[config.mk]
export PLATFORM = ihp-sg13g2
export DESIGN_NAME = div_request_ctrl
export DESIGN_NICKNAME = d
export VERILOG_FILES = /design/src/rtl/div_request_ctrl.sv
export SDC_FILE = /design/constraint.sdc
export NUM_CORES = 1
export LEC_CHECK = 0
export BUFFER_PORTS_ARGS = -buffer_cell sg13g2_buf_4
export CELL_PAD_IN_SITES_DETAIL_PLACEMENT = 0
export CELL_PAD_IN_SITES_GLOBAL_PLACEMENT = 2
export CORE_MARGIN = 25
export CORE_UTILIZATION = 36
export DETAILED_ROUTE_END_ITERATION = 8
export PLACE_DENSITY = 0.95
export RECOVER_POWER = 50
export SLEW_MARGIN = 30
export SYNTH_ARGS = -nofsm -noshare
export SYNTH_HDL_FRONTEND = slang
export SYNTH_SLANG_ARGS = --single-unit
[constraint.sdc]
create_clock -name clk -period 3.86 [get_ports clk]
set_input_delay 0.772 -clock clk [delete_from_list [all_inputs] [get_ports clk]]
set_output_delay 0.772 -clock clk [all_outputs]
set_load 0.02 [all_outputs]
[src/rtl/div_request_ctrl.sv]
// div_request_ctrl: RV32M divide front-end.
// Accepts DIV/DIVU/REM/REMU requests and settles divide-by-zero and signed
// overflow locally. Every other request goes to an unsigned, non-resettable
// restoring divider core as operand magnitudes. The core result is
// sign-corrected and returned over a valid/ready response handshake.
// Pipeline flushes abort the request in flight. A flush or reset that lands
// mid-division is drained, so the core is never restarted while busy.
module div_request_ctrl #(
    parameter int WIDTH = 32
) (
    input  logic             clk,
    input  logic             rst_n,
    // request handshake
    input  logic             req_valid_i,
    output logic             req_ready_o,
    input  logic [2:0]       funct3_i,
    input  logic [WIDTH-1:0] rs1_i,
    input  logic [WIDTH-1:0] rs2_i,
    // response handshake
    output logic             resp_valid_o,
    input  logic             resp_ready_i,
    output logic [WIDTH-1:0] resp_data_o,
    // pipeline abort
    input  logic             flush_i,
    // divider core
    output logic             div_start_o,
    output logic [WIDTH-1:0] div_numerator_o,
    output logic [WIDTH-1:0] div_denominator_o,
    input  logic [WIDTH-1:0] div_quotient_i,
    input  logic [WIDTH-1:0] div_remainder_i,
    input  logic             div_done_i
);

    localparam logic [2:0] S_DRAIN = 3'd0;
    localparam logic [2:0] S_IDLE  = 3'd1;
    localparam logic [2:0] S_START = 3'd2;
    localparam logic [2:0] S_WAIT  = 3'd3;
    localparam logic [2:0] S_RESP  = 3'd4;

    localparam logic [WIDTH-1:0] MIN_NEG = {1'b1, {(WIDTH-1){1'b0}}};

    logic [2:0]       state_q, state_d;
    logic             op_rem_q, op_rem_d;
    logic             neg1_q, neg1_d;
    logic             neg2_q, neg2_d;
    logic [WIDTH-1:0] num_q, num_d;
    logic [WIDTH-1:0] den_q, den_d;
    logic [WIDTH-1:0] resp_data_q, resp_data_d;

    logic             rs1_neg;
    logic             rs2_neg;
    logic             div_zero;
    logic             signed_ovf;
    logic [WIDTH-1:0] quo_fixed;
    logic [WIDTH-1:0] rem_fixed;

    // Classify the incoming request and sign-correct the core result.
    always_comb begin
        // The sign flag is the operand MSB for signed ops, 0 for unsigned.
        rs1_neg    = ~funct3_i[0] & rs1_i[WIDTH-1];
        rs2_neg    = ~funct3_i[0] & rs2_i[WIDTH-1];
        div_zero   = (rs2_i == '0);
        signed_ovf = ~funct3_i[0] & (rs1_i == MIN_NEG) & (rs2_i == '1);
        quo_fixed  = (neg1_q ^ neg2_q) ? (~div_quotient_i + 1'b1) : div_quotient_i;
        rem_fixed  = neg1_q ? (~div_remainder_i + 1'b1) : div_remainder_i;
    end

    // Next-state logic for the sequencing FSM and its datapath registers.
    always_comb begin
        // NOTE: every signal gets a default first so that no path leaves one
        // unassigned; an unassigned path would infer a latch.
        state_d     = state_q;
        op_rem_d    = op_rem_q;
        neg1_d      = neg1_q;
        neg2_d      = neg2_q;
        num_d       = num_q;
        den_d       = den_q;
        resp_data_d = resp_data_q;

        case (state_q)
            S_DRAIN: begin
                // The core is not reset, so wait until it reports idle.
                if (div_done_i) state_d = S_IDLE;
            end
            S_IDLE: begin
                if (req_valid_i && !flush_i) begin
                    op_rem_d = funct3_i[1];
                    neg1_d   = rs1_neg;
                    neg2_d   = rs2_neg;
                    num_d    = rs1_neg ? (~rs1_i + 1'b1) : rs1_i;
                    den_d    = rs2_neg ? (~rs2_i + 1'b1) : rs2_i;
                    if (div_zero) begin
                        resp_data_d = funct3_i[1] ? rs1_i : '1;
                        state_d     = S_RESP;
                    end else if (signed_ovf) begin
                        resp_data_d = funct3_i[1] ? '0 : MIN_NEG;
                        state_d     = S_RESP;
                    end else begin
                        state_d = S_START;
                    end
                end
            end
            S_START: begin
                // The core has not started yet, so a flush can return straight to IDLE.
                state_d = flush_i ? S_IDLE : S_WAIT;
            end
            S_WAIT: begin
                if (flush_i) begin
                    state_d = S_DRAIN;
                end else if (div_done_i) begin
                    resp_data_d = op_rem_q ? rem_fixed : quo_fixed;
                    state_d     = S_RESP;
                end
            end
            S_RESP: begin
                if (flush_i || resp_ready_i) state_d = S_IDLE;
            end
            default: state_d = S_DRAIN;
        endcase
    end

    // State and datapath registers. Reset enters DRAIN because the core may be busy.
    always_ff @(posedge clk or negedge rst_n) begin
        if (!rst_n) begin
            state_q     <= S_DRAIN;
            op_rem_q    <= 1'b0;
            neg1_q      <= 1'b0;
            neg2_q      <= 1'b0;
            num_q       <= '0;
            den_q       <= '0;
            resp_data_q <= '0;
        end else begin
            // NOTE: non-blocking assignments give every flop its value from
            // before this edge, so the flops cannot race one another.
            state_q     <= state_d;
            op_rem_q    <= op_rem_d;
            neg1_q      <= neg1_d;
            neg2_q      <= neg2_d;
            num_q       <= num_d;
            den_q       <= den_d;
            resp_data_q <= resp_data_d;
        end
    end

    // Handshake outputs are decoded from the state. A flush suppresses the
    // start pulse and withdraws a pending response in the same cycle.
    always_comb begin
        req_ready_o       = (state_q == S_IDLE) & ~flush_i;
        div_start_o       = (state_q == S_START) & ~flush_i;
        resp_valid_o      = (state_q == S_RESP) & ~flush_i;
        resp_data_o       = resp_data_q;
        div_numerator_o   = num_q;
        div_denominator_o = den_q;
    end

endmodule

[ihp-sg13g2_excerpts/config.mk]
# Excerpt of ihp-sg13g2/config.mk
# The design's config.mk overrides what is set with ?=.
export DONT_USE_CELLS += \
sg13g2_lgcp_1 \
sg13g2_sighold \
sg13g2_slgcp_1 \
sg13g2_dfrbp_2
export IO_PLACER_V ?= Metal2
export IO_PLACER_H ?= Metal3
export MIN_ROUTING_LAYER    ?= Metal2
export MAX_ROUTING_LAYER    ?= Metal5
[ihp-sg13g2_excerpts/tech.lef]
# Excerpt of ihp-sg13g2/lef/sg13g2_tech.lef
LAYER Metal2
  TYPE ROUTING ;
  DIRECTION VERTICAL ;
  PITCH 0.48 ;
  WIDTH 0.20 ;
END Metal2
LAYER Metal3
  TYPE ROUTING ;
  DIRECTION HORIZONTAL ;
  PITCH 0.42 ;
  WIDTH 0.20 ;
END Metal3
LAYER Metal4
  TYPE ROUTING ;
  DIRECTION VERTICAL ;
  PITCH 0.48 ;
  WIDTH 0.20 ;
END Metal4
LAYER Metal5
  TYPE ROUTING ;
  DIRECTION HORIZONTAL ;
  PITCH 0.42 ;
  WIDTH 0.20 ;
END Metal5
# Excerpt of ihp-sg13g2/lef/sg13g2_stdcell.lef
SITE CoreSite
  CLASS CORE ;
  SIZE 0.48 BY 3.78 ;
END CoreSite
[ihp-sg13g2_excerpts/setRC.tcl]
# Excerpt of ihp-sg13g2/setRC.tcl
# kohm/um and pF/um, for estimates until the routed wires are extracted.
set_layer_rc -layer Metal2 -resistance 2.53519E-03 -capacitance 1.69121E-04
set_layer_rc -layer Metal3 -resistance 1.54329E-03 -capacitance 1.82832E-04
set_layer_rc -layer Metal4 -resistance 6.31424E-04 -capacitance 1.66454E-04
set_layer_rc -layer Metal5 -resistance 6.84051E-04 -capacitance 8.57431E-05
set_wire_rc -signal -resistance 2.07259E-03 -capacitance 1.73072E-04
set_wire_rc -clock -resistance 2.48603E-03 -capacitance 1.44812E-04
[ihp-sg13g2_excerpts/cells.lib]
/* Excerpt of the cell library that the flow read, with its values unchanged. Cells: for some kinds
   of gate, the type with the most instances after synthesis of run 1. It also covers part of the
   worst setup path after synthesis of run 1. Delay tables are given for some arcs of that path, cut
   to the rows and columns near its slews and loads. Everything else is left out. */
/* ihp-sg13g2/lib/sg13g2_stdcell_typ_1p20V_25C.lib */
library (sg13g2_stdcell_typ_1p20V_25C) {
  delay_model : table_lookup;
  capacitive_load_unit (1,pf);
  leakage_power_unit : "1pW";
  time_unit : "1ns";
  voltage_unit : "1V";
  input_threshold_pct_fall : 50;
  input_threshold_pct_rise : 50;
  nom_temperature : 25;
  nom_voltage : 1.2;
  output_threshold_pct_fall : 50;
  output_threshold_pct_rise : 50;
  slew_lower_threshold_pct_fall : 20;
  slew_lower_threshold_pct_rise : 20;
  slew_upper_threshold_pct_fall : 80;
  slew_upper_threshold_pct_rise : 80;
  operating_conditions (sg13g2_stdcell_typ_1p20V_25C) {
    process : 1;
    temperature : 25;
    voltage : 1.2;
  }
  lu_table_template (TIMING_DELAY_7x7ds1) {
    variable_1 : input_net_transition;
    variable_2 : total_output_net_capacitance;
  }
  cell (sg13g2_buf_2) {
    area : 9.072;
    pin (X) {
      direction : "output";
      function : "A";
      max_capacitance : 0.6;
      timing () {
        related_pin : "A";
        timing_sense : positive_unate;
        timing_type : combinational;
        cell_fall (TIMING_DELAY_7x7ds1) {
          index_1 ("0.0186, 0.0966");
          index_2 ("0.001, 0.0468");
          values ( \
            "0.0610477, 0.122568", \
            "0.0973287, 0.160149" \
          );
        }
      }
    }
    pin (A) {
      direction : "input";
      capacitance : 0.00261926;
      rise_capacitance : 0.002663;
      fall_capacitance : 0.00257552;
    }
  }
  cell (sg13g2_dfrbpq_1) {
    area : 48.9888;
    cell_leakage_power : 510.516;
    pin (Q) {
      direction : "output";
      function : "IQ";
      max_capacitance : 0.3;
    }
    pin (CLK) {
      direction : "input";
      capacitance : 0.00276968;
      rise_capacitance : 0.00296935;
      fall_capacitance : 0.00253673;
    }
    pin (D) {
      direction : "input";
      capacitance : 0.00141962;
      rise_capacitance : 0.00140953;
      fall_capacitance : 0.00142972;
    }
    pin (RESET_B) {
      direction : "input";
      capacitance : 0.00508666;
      rise_capacitance : 0.00509659;
      fall_capacitance : 0.00507838;
    }
    ff (IQ,IQN) {
      clear : "RESET_B'";
      clocked_on : "CLK";
      next_state : "D";
    }
  }
  cell (sg13g2_nand2_1) {
    area : 7.2576;
    cell_leakage_power : 81.2456;
    pin (Y) {
      direction : "output";
      function : "!(A*B)";
      max_capacitance : 0.3;
    }
    pin (A) {
      direction : "input";
      capacitance : 0.00288593;
      rise_capacitance : 0.00292764;
      fall_capacitance : 0.00284422;
    }
    pin (B) {
      direction : "input";
      capacitance : 0.00297812;
      rise_capacitance : 0.00309603;
      fall_capacitance : 0.0028602;
    }
  }
  cell (sg13g2_nand2b_1) {
    area : 9.072;
    pin (Y) {
      direction : "output";
      function : "!(!A_N*B)";
      max_capacitance : 0.3;
      timing () {
        related_pin : "A_N";
        timing_sense : positive_unate;
        timing_type : combinational;
        cell_rise (TIMING_DELAY_7x7ds1) {
          index_1 ("0.0966, 0.174, 0.3294");
          index_2 ("0.001, 0.0234, 0.039");
          values ( \
            "0.0854411, 0.151485, 0.195193", \
            "0.106475, 0.173123, 0.216762", \
            "0.136113, 0.205001, 0.248552" \
          );
        }
      }
    }
    pin (A_N) {
      direction : "input";
      capacitance : 0.00224218;
      rise_capacitance : 0.0022721;
      fall_capacitance : 0.00221226;
    }
    pin (B) {
      direction : "input";
      capacitance : 0.00302537;
      rise_capacitance : 0.00314371;
      fall_capacitance : 0.00290704;
    }
  }
  cell (sg13g2_nor2_1) {
    area : 7.2576;
    cell_leakage_power : 82.9235;
    pin (Y) {
      direction : "output";
      function : "!(A+B)";
      max_capacitance : 0.3;
    }
    pin (A) {
      direction : "input";
      capacitance : 0.00304068;
      rise_capacitance : 0.00301218;
      fall_capacitance : 0.00306918;
    }
    pin (B) {
      direction : "input";
      capacitance : 0.00291906;
      rise_capacitance : 0.00299277;
      fall_capacitance : 0.00284534;
    }
  }
  cell (sg13g2_o21ai_1) {
    area : 9.072;
    cell_leakage_power : 126.64;
    pin (Y) {
      direction : "output";
      function : "!((A1+A2)*B1)";
      max_capacitance : 0.3;
      timing () {
        related_pin : "A1";
        timing_sense : negative_unate;
        timing_type : combinational;
        cell_fall (TIMING_DELAY_7x7ds1) {
          index_1 ("0.0186, 0.0966, 0.174");
          index_2 ("0.001, 0.0234");
          values ( \
            "0.0463427, 0.141384", \
            "0.0732122, 0.176555", \
            "0.089886, 0.206298" \
          );
        }
      }
    }
    pin (A1) {
      direction : "input";
      capacitance : 0.00337155;
      rise_capacitance : 0.00346418;
      fall_capacitance : 0.00327892;
    }
    pin (A2) {
      direction : "input";
      capacitance : 0.0033406;
      rise_capacitance : 0.00352754;
      fall_capacitance : 0.00315366;
    }
    pin (B1) {
      direction : "input";
      capacitance : 0.00320963;
      rise_capacitance : 0.00329962;
      fall_capacitance : 0.00311964;
    }
  }
  cell (sg13g2_or4_1) {
    area : 14.5152;
    pin (X) {
      direction : "output";
      function : "(A+B+C+D)";
      max_capacitance : 0.3;
      timing () {
        related_pin : "D";
        timing_sense : positive_unate;
        timing_type : combinational;
        cell_fall (TIMING_DELAY_7x7ds1) {
          index_1 ("0.0186, 0.0966, 0.174");
          index_2 ("0.001, 0.0234, 0.039");
          values ( \
            "0.140717, 0.227439, 0.269335", \
            "0.166576, 0.253652, 0.295168", \
            "0.190548, 0.278023, 0.319844" \
          );
        }
      }
    }
    pin (A) {
      direction : "input";
      capacitance : 0.00258785;
      rise_capacitance : 0.00260102;
      fall_capacitance : 0.00257468;
    }
    pin (B) {
      direction : "input";
      capacitance : 0.00249715;
      rise_capacitance : 0.00253225;
      fall_capacitance : 0.00246206;
    }
    pin (C) {
      direction : "input";
      capacitance : 0.00246439;
      rise_capacitance : 0.00251537;
      fall_capacitance : 0.00241342;
    }
    pin (D) {
      direction : "input";
      capacitance : 0.00238229;
      rise_capacitance : 0.00248657;
      fall_capacitance : 0.00227801;
    }
  }
  cell (sg13g2_xnor2_1) {
    area : 14.5152;
    cell_leakage_power : 194.767;
    pin (Y) {
      direction : "output";
      function : "!(A^B)";
      max_capacitance : 0.3;
    }
    pin (A) {
      direction : "input";
      capacitance : 0.00562179;
      rise_capacitance : 0.00565498;
      fall_capacitance : 0.0055886;
    }
    pin (B) {
      direction : "input";
      capacitance : 0.00508831;
      rise_capacitance : 0.00510961;
      fall_capacitance : 0.00506701;
    }
  }
}
# --- Word level (Yosys, flattened, before mapping) ---
# Cells that the tools add are included.
totals:
  word_cells: 69
  register_bits: 102
  out_inout_bits: 99
  input_bits: 137
classes:
  bitwise: 14
  reduce_logical: 9
  add_sub_neg: 4
  eq_ne: 13
  n_mux: 22
ops:
  columns: ["operator", "count"]
  rows:
  - ["2-to-1 mux 32 bit", 12]
  - ["adder 32 x 1 -> 32 bit, second input constant", 4]
  - ["NOT 32 bit", 4]
  - ["== test 32 bit, second input constant", 2]
  - ["one-hot mux 32 bit (2 select lines)", 1]
  - ["logical NOT 32 bit", 1]
  - ["2-to-1 mux 3 bit", 7]
  - ["one-hot mux 3 bit (5 select lines)", 1]
  - ["!= test 2 bit, second input constant", 5]
  - ["AND 1 bit", 7]
  - ["== test 3 x 2 -> 1 bit, second input constant", 2]
  - ["!= test 3 bit, second input constant", 2]
  - ["AND reduction 5 bit", 1]
  - ["AND reduction 4 bit", 1]
  - ["== test 3 x 1 -> 1 bit, second input constant", 1]
  - ["== test 3 bit, second input constant", 1]
  - ["logical NOT 3 bit", 1]
  - ["2-to-1 mux 2 bit", 1]
  - ["NOT 1 bit", 2]
  - ["AND reduction 2 bit", 1]
  - ["nonzero test 2 bit", 1]
  - ["logical AND 1 bit", 1]
  - ["logical NOT 1 bit", 1]
  - ["logical OR 1 bit", 1]
  - ["XOR 1 bit", 1]

# --- Depth between registers and ports, before layout ---
# Gate-level depths: netlist of run 1.
logic_depth:
  depth_word: 7
  mapped_depth: 12
  depth_no_buf: 7

# --- Worst setup path before layout of run 1 ---
# Ideal clock, no wire load.
synth_path:
  kind: "input to register"
  start: "input rs2_i[0]"
  end: "register resp_data_q[13] (netlist: resp_data_o[13])"
  slack_ns: 1.584
  cell_stages: 11
  arrival_time_ns: 2.159
  required_ns: 3.743
  cell_sequence: "buf_2 > or4_1 > buf_2 > or4_1 > buf_4 > nor4_2 > nand2b_1 > o21ai_1 > buf_4 > nor4_2 > a21o_1"
synth_between:
  elab_chain_len: 4
  word_cells_on_any_way: 8
synth_rtl:
  columns: ["element", "line_no", "text"]
  rows:
  - ["start, declared", "18", "input logic [WIDTH-1:0] rs2_i,"]
  - ["== test 32 bit / logical NOT 32 bit (equally long branches)", "63, 62", null]
  - ["AND 1 bit / 2-to-1 mux 32 bit (equally long branches)", "63, 92", null]
  - ["!= test 3 bit (no line) / 2-to-1 mux 32 bit (equally long branches)", null, null]
  - ["AND reduction 5 bit (no line) / one-hot mux 32 bit (2 select lines) (equally long branches)", null, null]
  - ["end signal, assigned", "141", "resp_data_q <= resp_data_d;"]
  - ["end, declared", "48", "logic [WIDTH-1:0] resp_data_q, resp_data_d;"]
# Several ways; a longest one is shown, not always the timed one. The select of a mux whose other input is x is not followed.
# A chain may end at the register's enable or synchronous reset.

# --- Final worst setup path of run 1 ---
layout_path:
  start: "input rs2_i[7]"
  end: "register resp_data_q[18] (netlist: resp_data_o[18])"
# Same word-level chain as after synthesis.

# --- Use of the excerpt's cells after synthesis of run 1 ---
synth_cell_usage:
  columns: ["cell", "count", "total_area_um2"]
  rows:
  - ["o21ai_1", 141, 1279.2]
  - ["nand2_1", 131, 950.7]
  - ["dfrbpq_1", 102, 4996.9]
  - ["xnor2_1", 73, 1059.6]
  - ["nor2_1", 65, 471.7]
  - ["nand2b_1", 15, 136.1]
  - ["or4_1", 12, 174.2]
  - ["buf_2", 4, 36.3]
  - ["types not in the excerpt (23)", 383, 4023.8]
  - ["total", 926, 13128.4]

# --- Worst setup path after synthesis of run 1, arc by arc ---
# Ideal clock, no wire load.
synth_path_start:
  kind: "input to register"
  port_arrival_ns: 0.7720
synth_path_arcs:
  columns: ["cell", "arc", "edges", "input_transition_ns", "load_pF", "cell_delay_ns"]
  rows:
  - ["buf_2", "A->X", "fall->fall", 0.0000, 0.0171, 0.0739]
  - ["or4_1", "B->X", "fall->fall", 0.0385, 0.0026, 0.1942]
  - ["buf_2", "A->X", "fall->fall", 0.0408, 0.0111, 0.0850]
  - ["or4_1", "D->X", "fall->fall", 0.0310, 0.0036, 0.1547]
  - ["buf_4", "A->X", "fall->fall", 0.0438, 0.0197, 0.0876]
  - ["nor4_2", "B->Y", "fall->rise", 0.0308, 0.0248, 0.2536]
  - ["nand2b_1", "A_N->Y", "rise->rise", 0.2768, 0.0064, 0.1426]
  - ["o21ai_1", "A1->Y", "rise->fall", 0.0471, 0.0061, 0.0786]
  - ["buf_4", "A->X", "fall->fall", 0.0580, 0.0329, 0.1036]
  - ["nor4_2", "A->Y", "fall->rise", 0.0406, 0.0027, 0.1286]
  - ["a21o_1", "B1->X", "rise->rise", 0.0892, 0.0014, 0.0850]
synth_capture:
  arrival_time_ns: 2.1592
  required_ns: 3.7430
  slack_ns: 1.5838

==> flow_metrics.tcl, run 1 <==
set metrics [dict create \
    start_util_pct 36.5 \
    synth_comb_area_leader "simple AND/OR/NAND/NOR gates" \
    syn_inst 926 \
    switching_power_w 0.00162 \
    die_w_um 241 \
    required_ns 4.03 \
    drv_fanout 1 \
    netlist-cell-type-count 31 \
    fp-row-count 50 \
    p_comb_share_pct 36.3 \
    criticalPathCategory "input pin to flop" \
    antenna_found_initial 0 \
    drt-total-wl_mm 39.5 \
    clockPowerShare_pct 19.2 \
    coreArea_mm2 0.0359 \
    yosysWarnings 1 \
    powerDensity_mw_per_mm2 299 \
    ctsRootBufferMaster "buf_8" \
    seq_area_mm2 0.00500 \
    drc 0 \
    switching_share_pct 32.3 \
    wl_per_cell_um 33.0 \
    synth-seq-cells 102 \
    post-cts-setup-buffers 0 \
    io_buffers 234 \
    first_pass_iters 4 \
    die-area_mm2 0.0581 \
    final_hold_viol_count 0 \
    dpl-instance-area_mm2 0.0165 \
    final-setup-viol-count 0 \
    insertion_delay_ns 0.30 \
    clock-sinks 102 \
    whs_ns 0.279 \
    tightest_slew_ns 0.487 \
    ant_nets 0 \
    die_h_um 241 \
    dp.cells 1169 \
    grt_pass1_vias 7616 \
    ir_drop_v 0.00448 \
    grt_max_degree 17 \
    min_period_ns 2.71 \
    fin_area_mm2 0.0167 \
    grt_pass1_wl_mm 56.9 \
    nWellTaps 0 \
    violations "max-fanout violations" \
    finClkSkew_ns 0.00820 \
    cts-resized-gates 0 \
    multi_input_area_mm2 0.00740 \
    status "complete, but fails checks" \
    num-nets-final 1325 \
    hpwl_mm 33.9 \
    cp-end-kind "flop" \
    ys_seq_area_share_pct 38.1 \
    synth_nets 1063 \
    tns_ns 0 \
    synth_xor_xnor_area_share_pct 12.5 \
    power_w 0.00500 \
    clk_pin_slew_ns 0.03 \
    vias 7327 \
    drive_above_1_share_pct 14.9 \
    synth_compound_area_share_pct 17.5 \
    max-slew-margin-rel_pct 80.6 \
    clockBufferDepth 2 \
    cts_hold_buf 0 \
    io_pins 236 \
    cp-start-kind "input pin" \
    antenna_cells 0 \
    track_usage_pct 8.87 \
    htree_levels 4 \
    min_period_over_period_pct 70.1 \
    cts_tree "done" \
    synth_area_per_cell_um2 14.2 \
    seq_power_share_pct 44.4 \
    synthSimpleGateAreaFrac_pct 24.1 \
    synthMuxAreaShare_pct 2.21 \
    p_int_w 0.00339 \
    syn_to_final_growth_pct 27.6 \
    grt_overflow 0 \
    first_iter_violations 411 \
    slew_violations 0 \
    fmax_ghz 0.370 \
    viasPerCell 6.13 \
    rsz0062_at_grt "no" \
    final_cells 1196 \
    place_congestion 0.565 \
    cp_max_fo 8 \
    arrival_ns 2.88 \
    hp-class "flop to flop" \
    numCtsBuffers 17 \
    num-fill-cells 2206 \
    p_leak_nw 1290 \
    netlist_area_mm2 0.0131 \
    maxCapViolations 0 \
]
synthesized netlist by cell type, drive strengths merged:
cell type | number | area, µm²
a21oi | 50 | 454
inv | 32 | 174
or2 | 12 | 109
xnor2 | 73 | 1060
nand2b | 15 | 136
and4 | 3 | 43.5
nor2 | 66 | 483
nor2b | 9 | 81.6
buf | 70 | 559
nand2 | 132 | 962
or3 | 4 | 50.8
a221oi | 19 | 276
nor3 | 37 | 336
a21o | 10 | 127
and2 | 12 | 109
nand4 | 15 | 163
nand3b | 6 | 76.2
nor4 | 23 | 327
mux2 | 16 | 290
a22oi | 15 | 163
xor2 | 40 | 581
and3 | 3 | 38.1
o21ai | 141 | 1280
or4 | 12 | 174
dfrbpq | 102 | 5000
nand3 | 9 | 81.6
layout by cell type (no fill, tap or decap), types with 19 or more instances in the layout:
master / synthesis / layout
a21oi_1: 50 / 50
nand2_1: 131 / 131
nor3_1: 37 / 37
xnor2_1: 73 / 73
a221oi_1: 19 / 19
o21ai_1: 141 / 141
buf_4: 6 / 152
dfrbpq_1: 102 / 102
inv_1: 32 / 42
buf_1: 60 / 161
nor2_1: 65 / 65
xor2_1: 40 / 40
flip-flops by register name (all words and copies together) (netlist names):
register           cells
state_q                3
div_denominator_o     32
resp_data_o           32
div_numerator_o       32
neg2_q                 1
neg1_q                 1
op_rem_q               1
cells by family (layout without fill, tap and decap cells):
| family | count (synthesis) | in the layout |
|---|---|---|
| AND/OR/NAND/NOR | 358 | 358 |
| AO/OA/AOI/OAI | 235 | 235 |
| buffers and inverters | 102 | 372 |
| multiplexers | 16 | 16 |
| flip-flops | 102 | 102 |
| XOR/XNOR | 113 | 113 |
per-layer routing:
layer	vias to the layer above	global-route usage, %	wire length, µm
Metal1	3796	-	-
Metal2	3428	21.5	20700
Metal3	103	14.5	18000
Metal4	0	0.142	814
Metal5	-	0	0
cell type report:
cell class                 count  area share (%)
multi-input combinational    722            44.2
inverter                      32            1.04
clock inverter                10           0.325
timing repair buffer         313            20.1
clock buffer                  17            4.47
sequential                   102            29.8
critical path, stage by stage:
cell and delay [ns]:
buf_4 0.07, nor4_1 0.24, nand4_1 0.30, nor4_2 0.46, nand2b_1 0.18, o21ai_1 0.26
buf_1 0.19, buf_1 0.18, a21o_1 0.14, o21ai_1 0.07
metrics by stage:
step / utilization [%] / worst slack, ns
after floorplan: - / 1.58
after global placement: 46.0 / 0.857
after detailed placement: 46.0 / 0.868
after CTS: 48.3 / 1.17
after global routing: 46.6 / 0.987
final: 46.6 / 1.15
final timing paths:
path | start | to | slack [ns] | cells past startpoint
max in group asynchronous | rst_n | resp_data_o[6] | 2.20 | 4
worst min-delay path | div_numerator_o[10] | div_numerator_o[10] | 0.28 | 2
worst max-delay path | rs2_i[7] | resp_data_o[18] | 1.15 | 10
min in group asynchronous | rst_n | div_numerator_o[24] | 0.82 | 1
worst min register to register | div_numerator_o[10] | div_numerator_o[10] | 0.28 | 2
worst max register to register | state_q[1] | resp_data_o[23] | 1.94 | 9
power by group through the flow:
| stage | clock (W) | combinational [W] | sequential, W |
|---|---|---|---|
| 6_report | 0.000962 | 0.00182 | 0.00222 |
| 5_1_grt | 0.00102 | 0.00200 | 0.00226 |
| 4_1_cts | 0.000979 | 0.00205 | 0.00225 |
| 3_5_place_dp | 0 | 0.00205 | 0.00226 |
| 3_3_place_gp | 0 | 0.00203 | 0.00225 |
| 2_1_floorplan | 0 | 0.000871 | 0.00243 |
Note: power is estimated with default switching activity, not from simulation.
==> inputs of run 2 (changes only) <==
- CORE_UTILIZATION: 36 -> 33
- PLACE_DENSITY: 0.95 -> 0.92
- clock period: 3.86 -> 2.6 ns (I/O delays scaled with it)
==> run 2 against run 1 <==
  * The run still ends with max-fanout violations unresolved
  * Via count is 1.3% lower
  * Die area is 7.2% higher
  * Power is 50% higher
  * First-iteration DRC count is 9.0% lower
  * Critical path depth is 1 lower
  * Final cell count is 0.67% higher
  * Critical endpoint is now resp_data_o[14]
==> flow_metrics.tcl, run 2 (synthesized netlist as in run 1, its figures left out) <==
set metrics [dict create \
    vias 7232 \
    cts-resized-gates 0 \
    htree_levels 4 \
    hp-class "flop to flop" \
    nWellTaps 0 \
    coreArea_mm2 0.0391 \
    cp-end-kind "flop" \
    clk_pin_slew_ns 0.03 \
    clockPowerShare_pct 19.1 \
    grt_max_degree 17 \
    critPathBufInv 3 \
    worstPathCellList "buf_4, nor4_2, nand3_1, nor4_2, and4_1, o21ai_1, buf_2, buf_1, mux2_1" \
    numCtsBuffers 17 \
    critical-path-max-stage-delay_ns 0.25 \
    maxCapViolations 0 \
    cp-start-kind "input pin" \
    ctsRootBufferMaster "buf_8" \
    status "complete, but fails checks" \
    start_util_pct 33.6 \
    seq_power_share_pct 44.0 \
    switching_share_pct 32.2 \
    min_period_ns 1.98 \
    fp-row-count 52 \
    cts_tree "done" \
    powerDensity_mw_per_mm2 443 \
    max-slew-margin-rel_pct 83.6 \
    switching_power_w 0.00242 \
    p_leak_nw 1470 \
    required_ns 2.79 \
    p_comb_share_pct 36.9 \
    arrival_ns 2.16 \
    cp_slowest_cell "and4_1" \
    crit_family "simple AND/OR/NAND/NOR gates" \
    clockBufferDepth 2 \
    cp_max_fo 8 \
    io_pins 236 \
    slew_violations 0 \
    rsz0062_at_grt "no" \
    tightest_slew_ns 0.412 \
    place_congestion 0.577 \
    die-area_mm2 0.0622 \
    violations "max-fanout violations" \
    fmax_ghz 0.506 \
    criticalPathCategory "input pin to flop" \
    final_common_cell "buf_4" \
    drt-total-wl_mm 40.1 \
    min_period_over_period_pct 76.0 \
    die_w_um 249 \
    grt_pass1_wl_mm 57.4 \
    first_iter_violations 374 \
    insertion_delay_ns 0.31 \
    ir_drop_v 0.00952 \
    track_usage_pct 8.43 \
    syn_to_final_growth_pct 29.0 \
    num-fill-cells 2493 \
    final-setup-viol-count 0 \
    final_hold_viol_count 0 \
    viasPerCell 6.01 \
    ant_nets 0 \
    cts_hold_buf 0 \
    clock-sinks 102 \
    drv_fanout 1 \
    finClkSkew_ns 0.00678 \
    power_w 0.00751 \
    crit_top_cell "nor4_2" \
    tns_ns 0 \
    hpwl_mm 34.7 \
    grt_overflow 0 \
    antenna_cells 0 \
    die_h_um 249 \
    post-cts-setup-buffers 0 \
    antenna_found_initial 0 \
    drive_above_1_share_pct 16.4 \
    wl_per_cell_um 33.3 \
    drc 0 \
    io_buffers 234 \
    num-nets-final 1333 \
    first_pass_iters 4 \
    grt_pass1_vias 7674 \
    p_int_w 0.00509 \
    layout_common_cells "buf_4 (170), buf_1 (149), o21ai_1 (141), nand2_1 (131), dfrbpq_1 (102)" \
]
[run 2: cell types whose count changed in the layout (fill, tap and decap cells not counted)]
cell,delta
buf_2,+2
buf_1,-12
buf_4,+18
[run 2: cell type report]
| class | count | area (µm²) | area share, % |
|---|---|---|---|
| clock buffers | 17 | 749 | 4.42 |
| repair buffers | 321 | 3570 | 21.1 |
| multi-input cells | 722 | 7400 | 43.7 |
| clock inverters | 10 | 54.4 | 0.321 |
| flip-flops and latches | 102 | 5000 | 29.5 |
| inverters | 32 | 174 | 1.03 |
[run 2: power by group through the flow]
stage	clock [W]	combinational (W)	sequential, W
after floorplan	0	0.00129	0.00361
after global placement	0	0.00303	0.00335
after detailed placement	0	0.00306	0.00335
after CTS	0.00145	0.00307	0.00334
after global routing	0.00151	0.00306	0.00337
final	0.00143	0.00277	0.00330
[run 2: final timing paths]
| path | cells after the start | from | end | slack, ns |
|---|---|---|---|---|
| setup / recovery | 9 | rs1_i[3] | resp_data_o[14] | 0.62 |
| hold / removal | 2 | div_numerator_o[26] | div_numerator_o[26] | 0.28 |
| setup reg to reg | 7 | state_q[1] | resp_data_o[23] | 0.87 |
| hold reg to reg | 2 | div_numerator_o[26] | div_numerator_o[26] | 0.28 |
| max in group asynchronous | 4 | rst_n | div_denominator_o[11] | 1.23 |
| min in group asynchronous | 1 | rst_n | resp_data_o[4] | 0.60 |
[run 2: layer usage]
| layer | vias to the layer above | track usage (%) | routed length (µm) |
|---|---|---|---|
| Metal5 | - | 0 | 0 |
| Metal4 | 0 | 0.0907 | 739 |
| Metal3 | 104 | 14.1 | 18800 |
| Metal2 | 3314 | 20.1 | 20600 |
| Metal1 | 3814 | - | - |
[run 2: worst register-to-register path: stages (launching register included)]
cell and delay (ns):
dfrbpq_1 0.26, nand3b_1 0.31, nor2_1 0.43, buf_1 0.25, nand4_1 0.14, nand3_1 0.08
a221oi_1 0.05, o21ai_1 0.10
[run 2: per-stage QoR]
step | util [%] | instances | setup WS (ns) | area (µm²) | hold WS [ns]
6_report | 43.4 | 1204 | 0.624 | 16900 | 0.278
5_1_grt | 43.4 | 1204 | 0.433 | 16900 | 0.295
4_1_cts | 44.6 | 1204 | 0.569 | 17400 | 0.288
3_5_place_dp | 42.5 | 1177 | 0.231 | 16600 | 0.279
3_3_place_gp | 42.5 | 1177 | 0.266 | 16600 | 0.275
2_1_floorplan | - | 926 | 0.576 | 13100 | 0.288
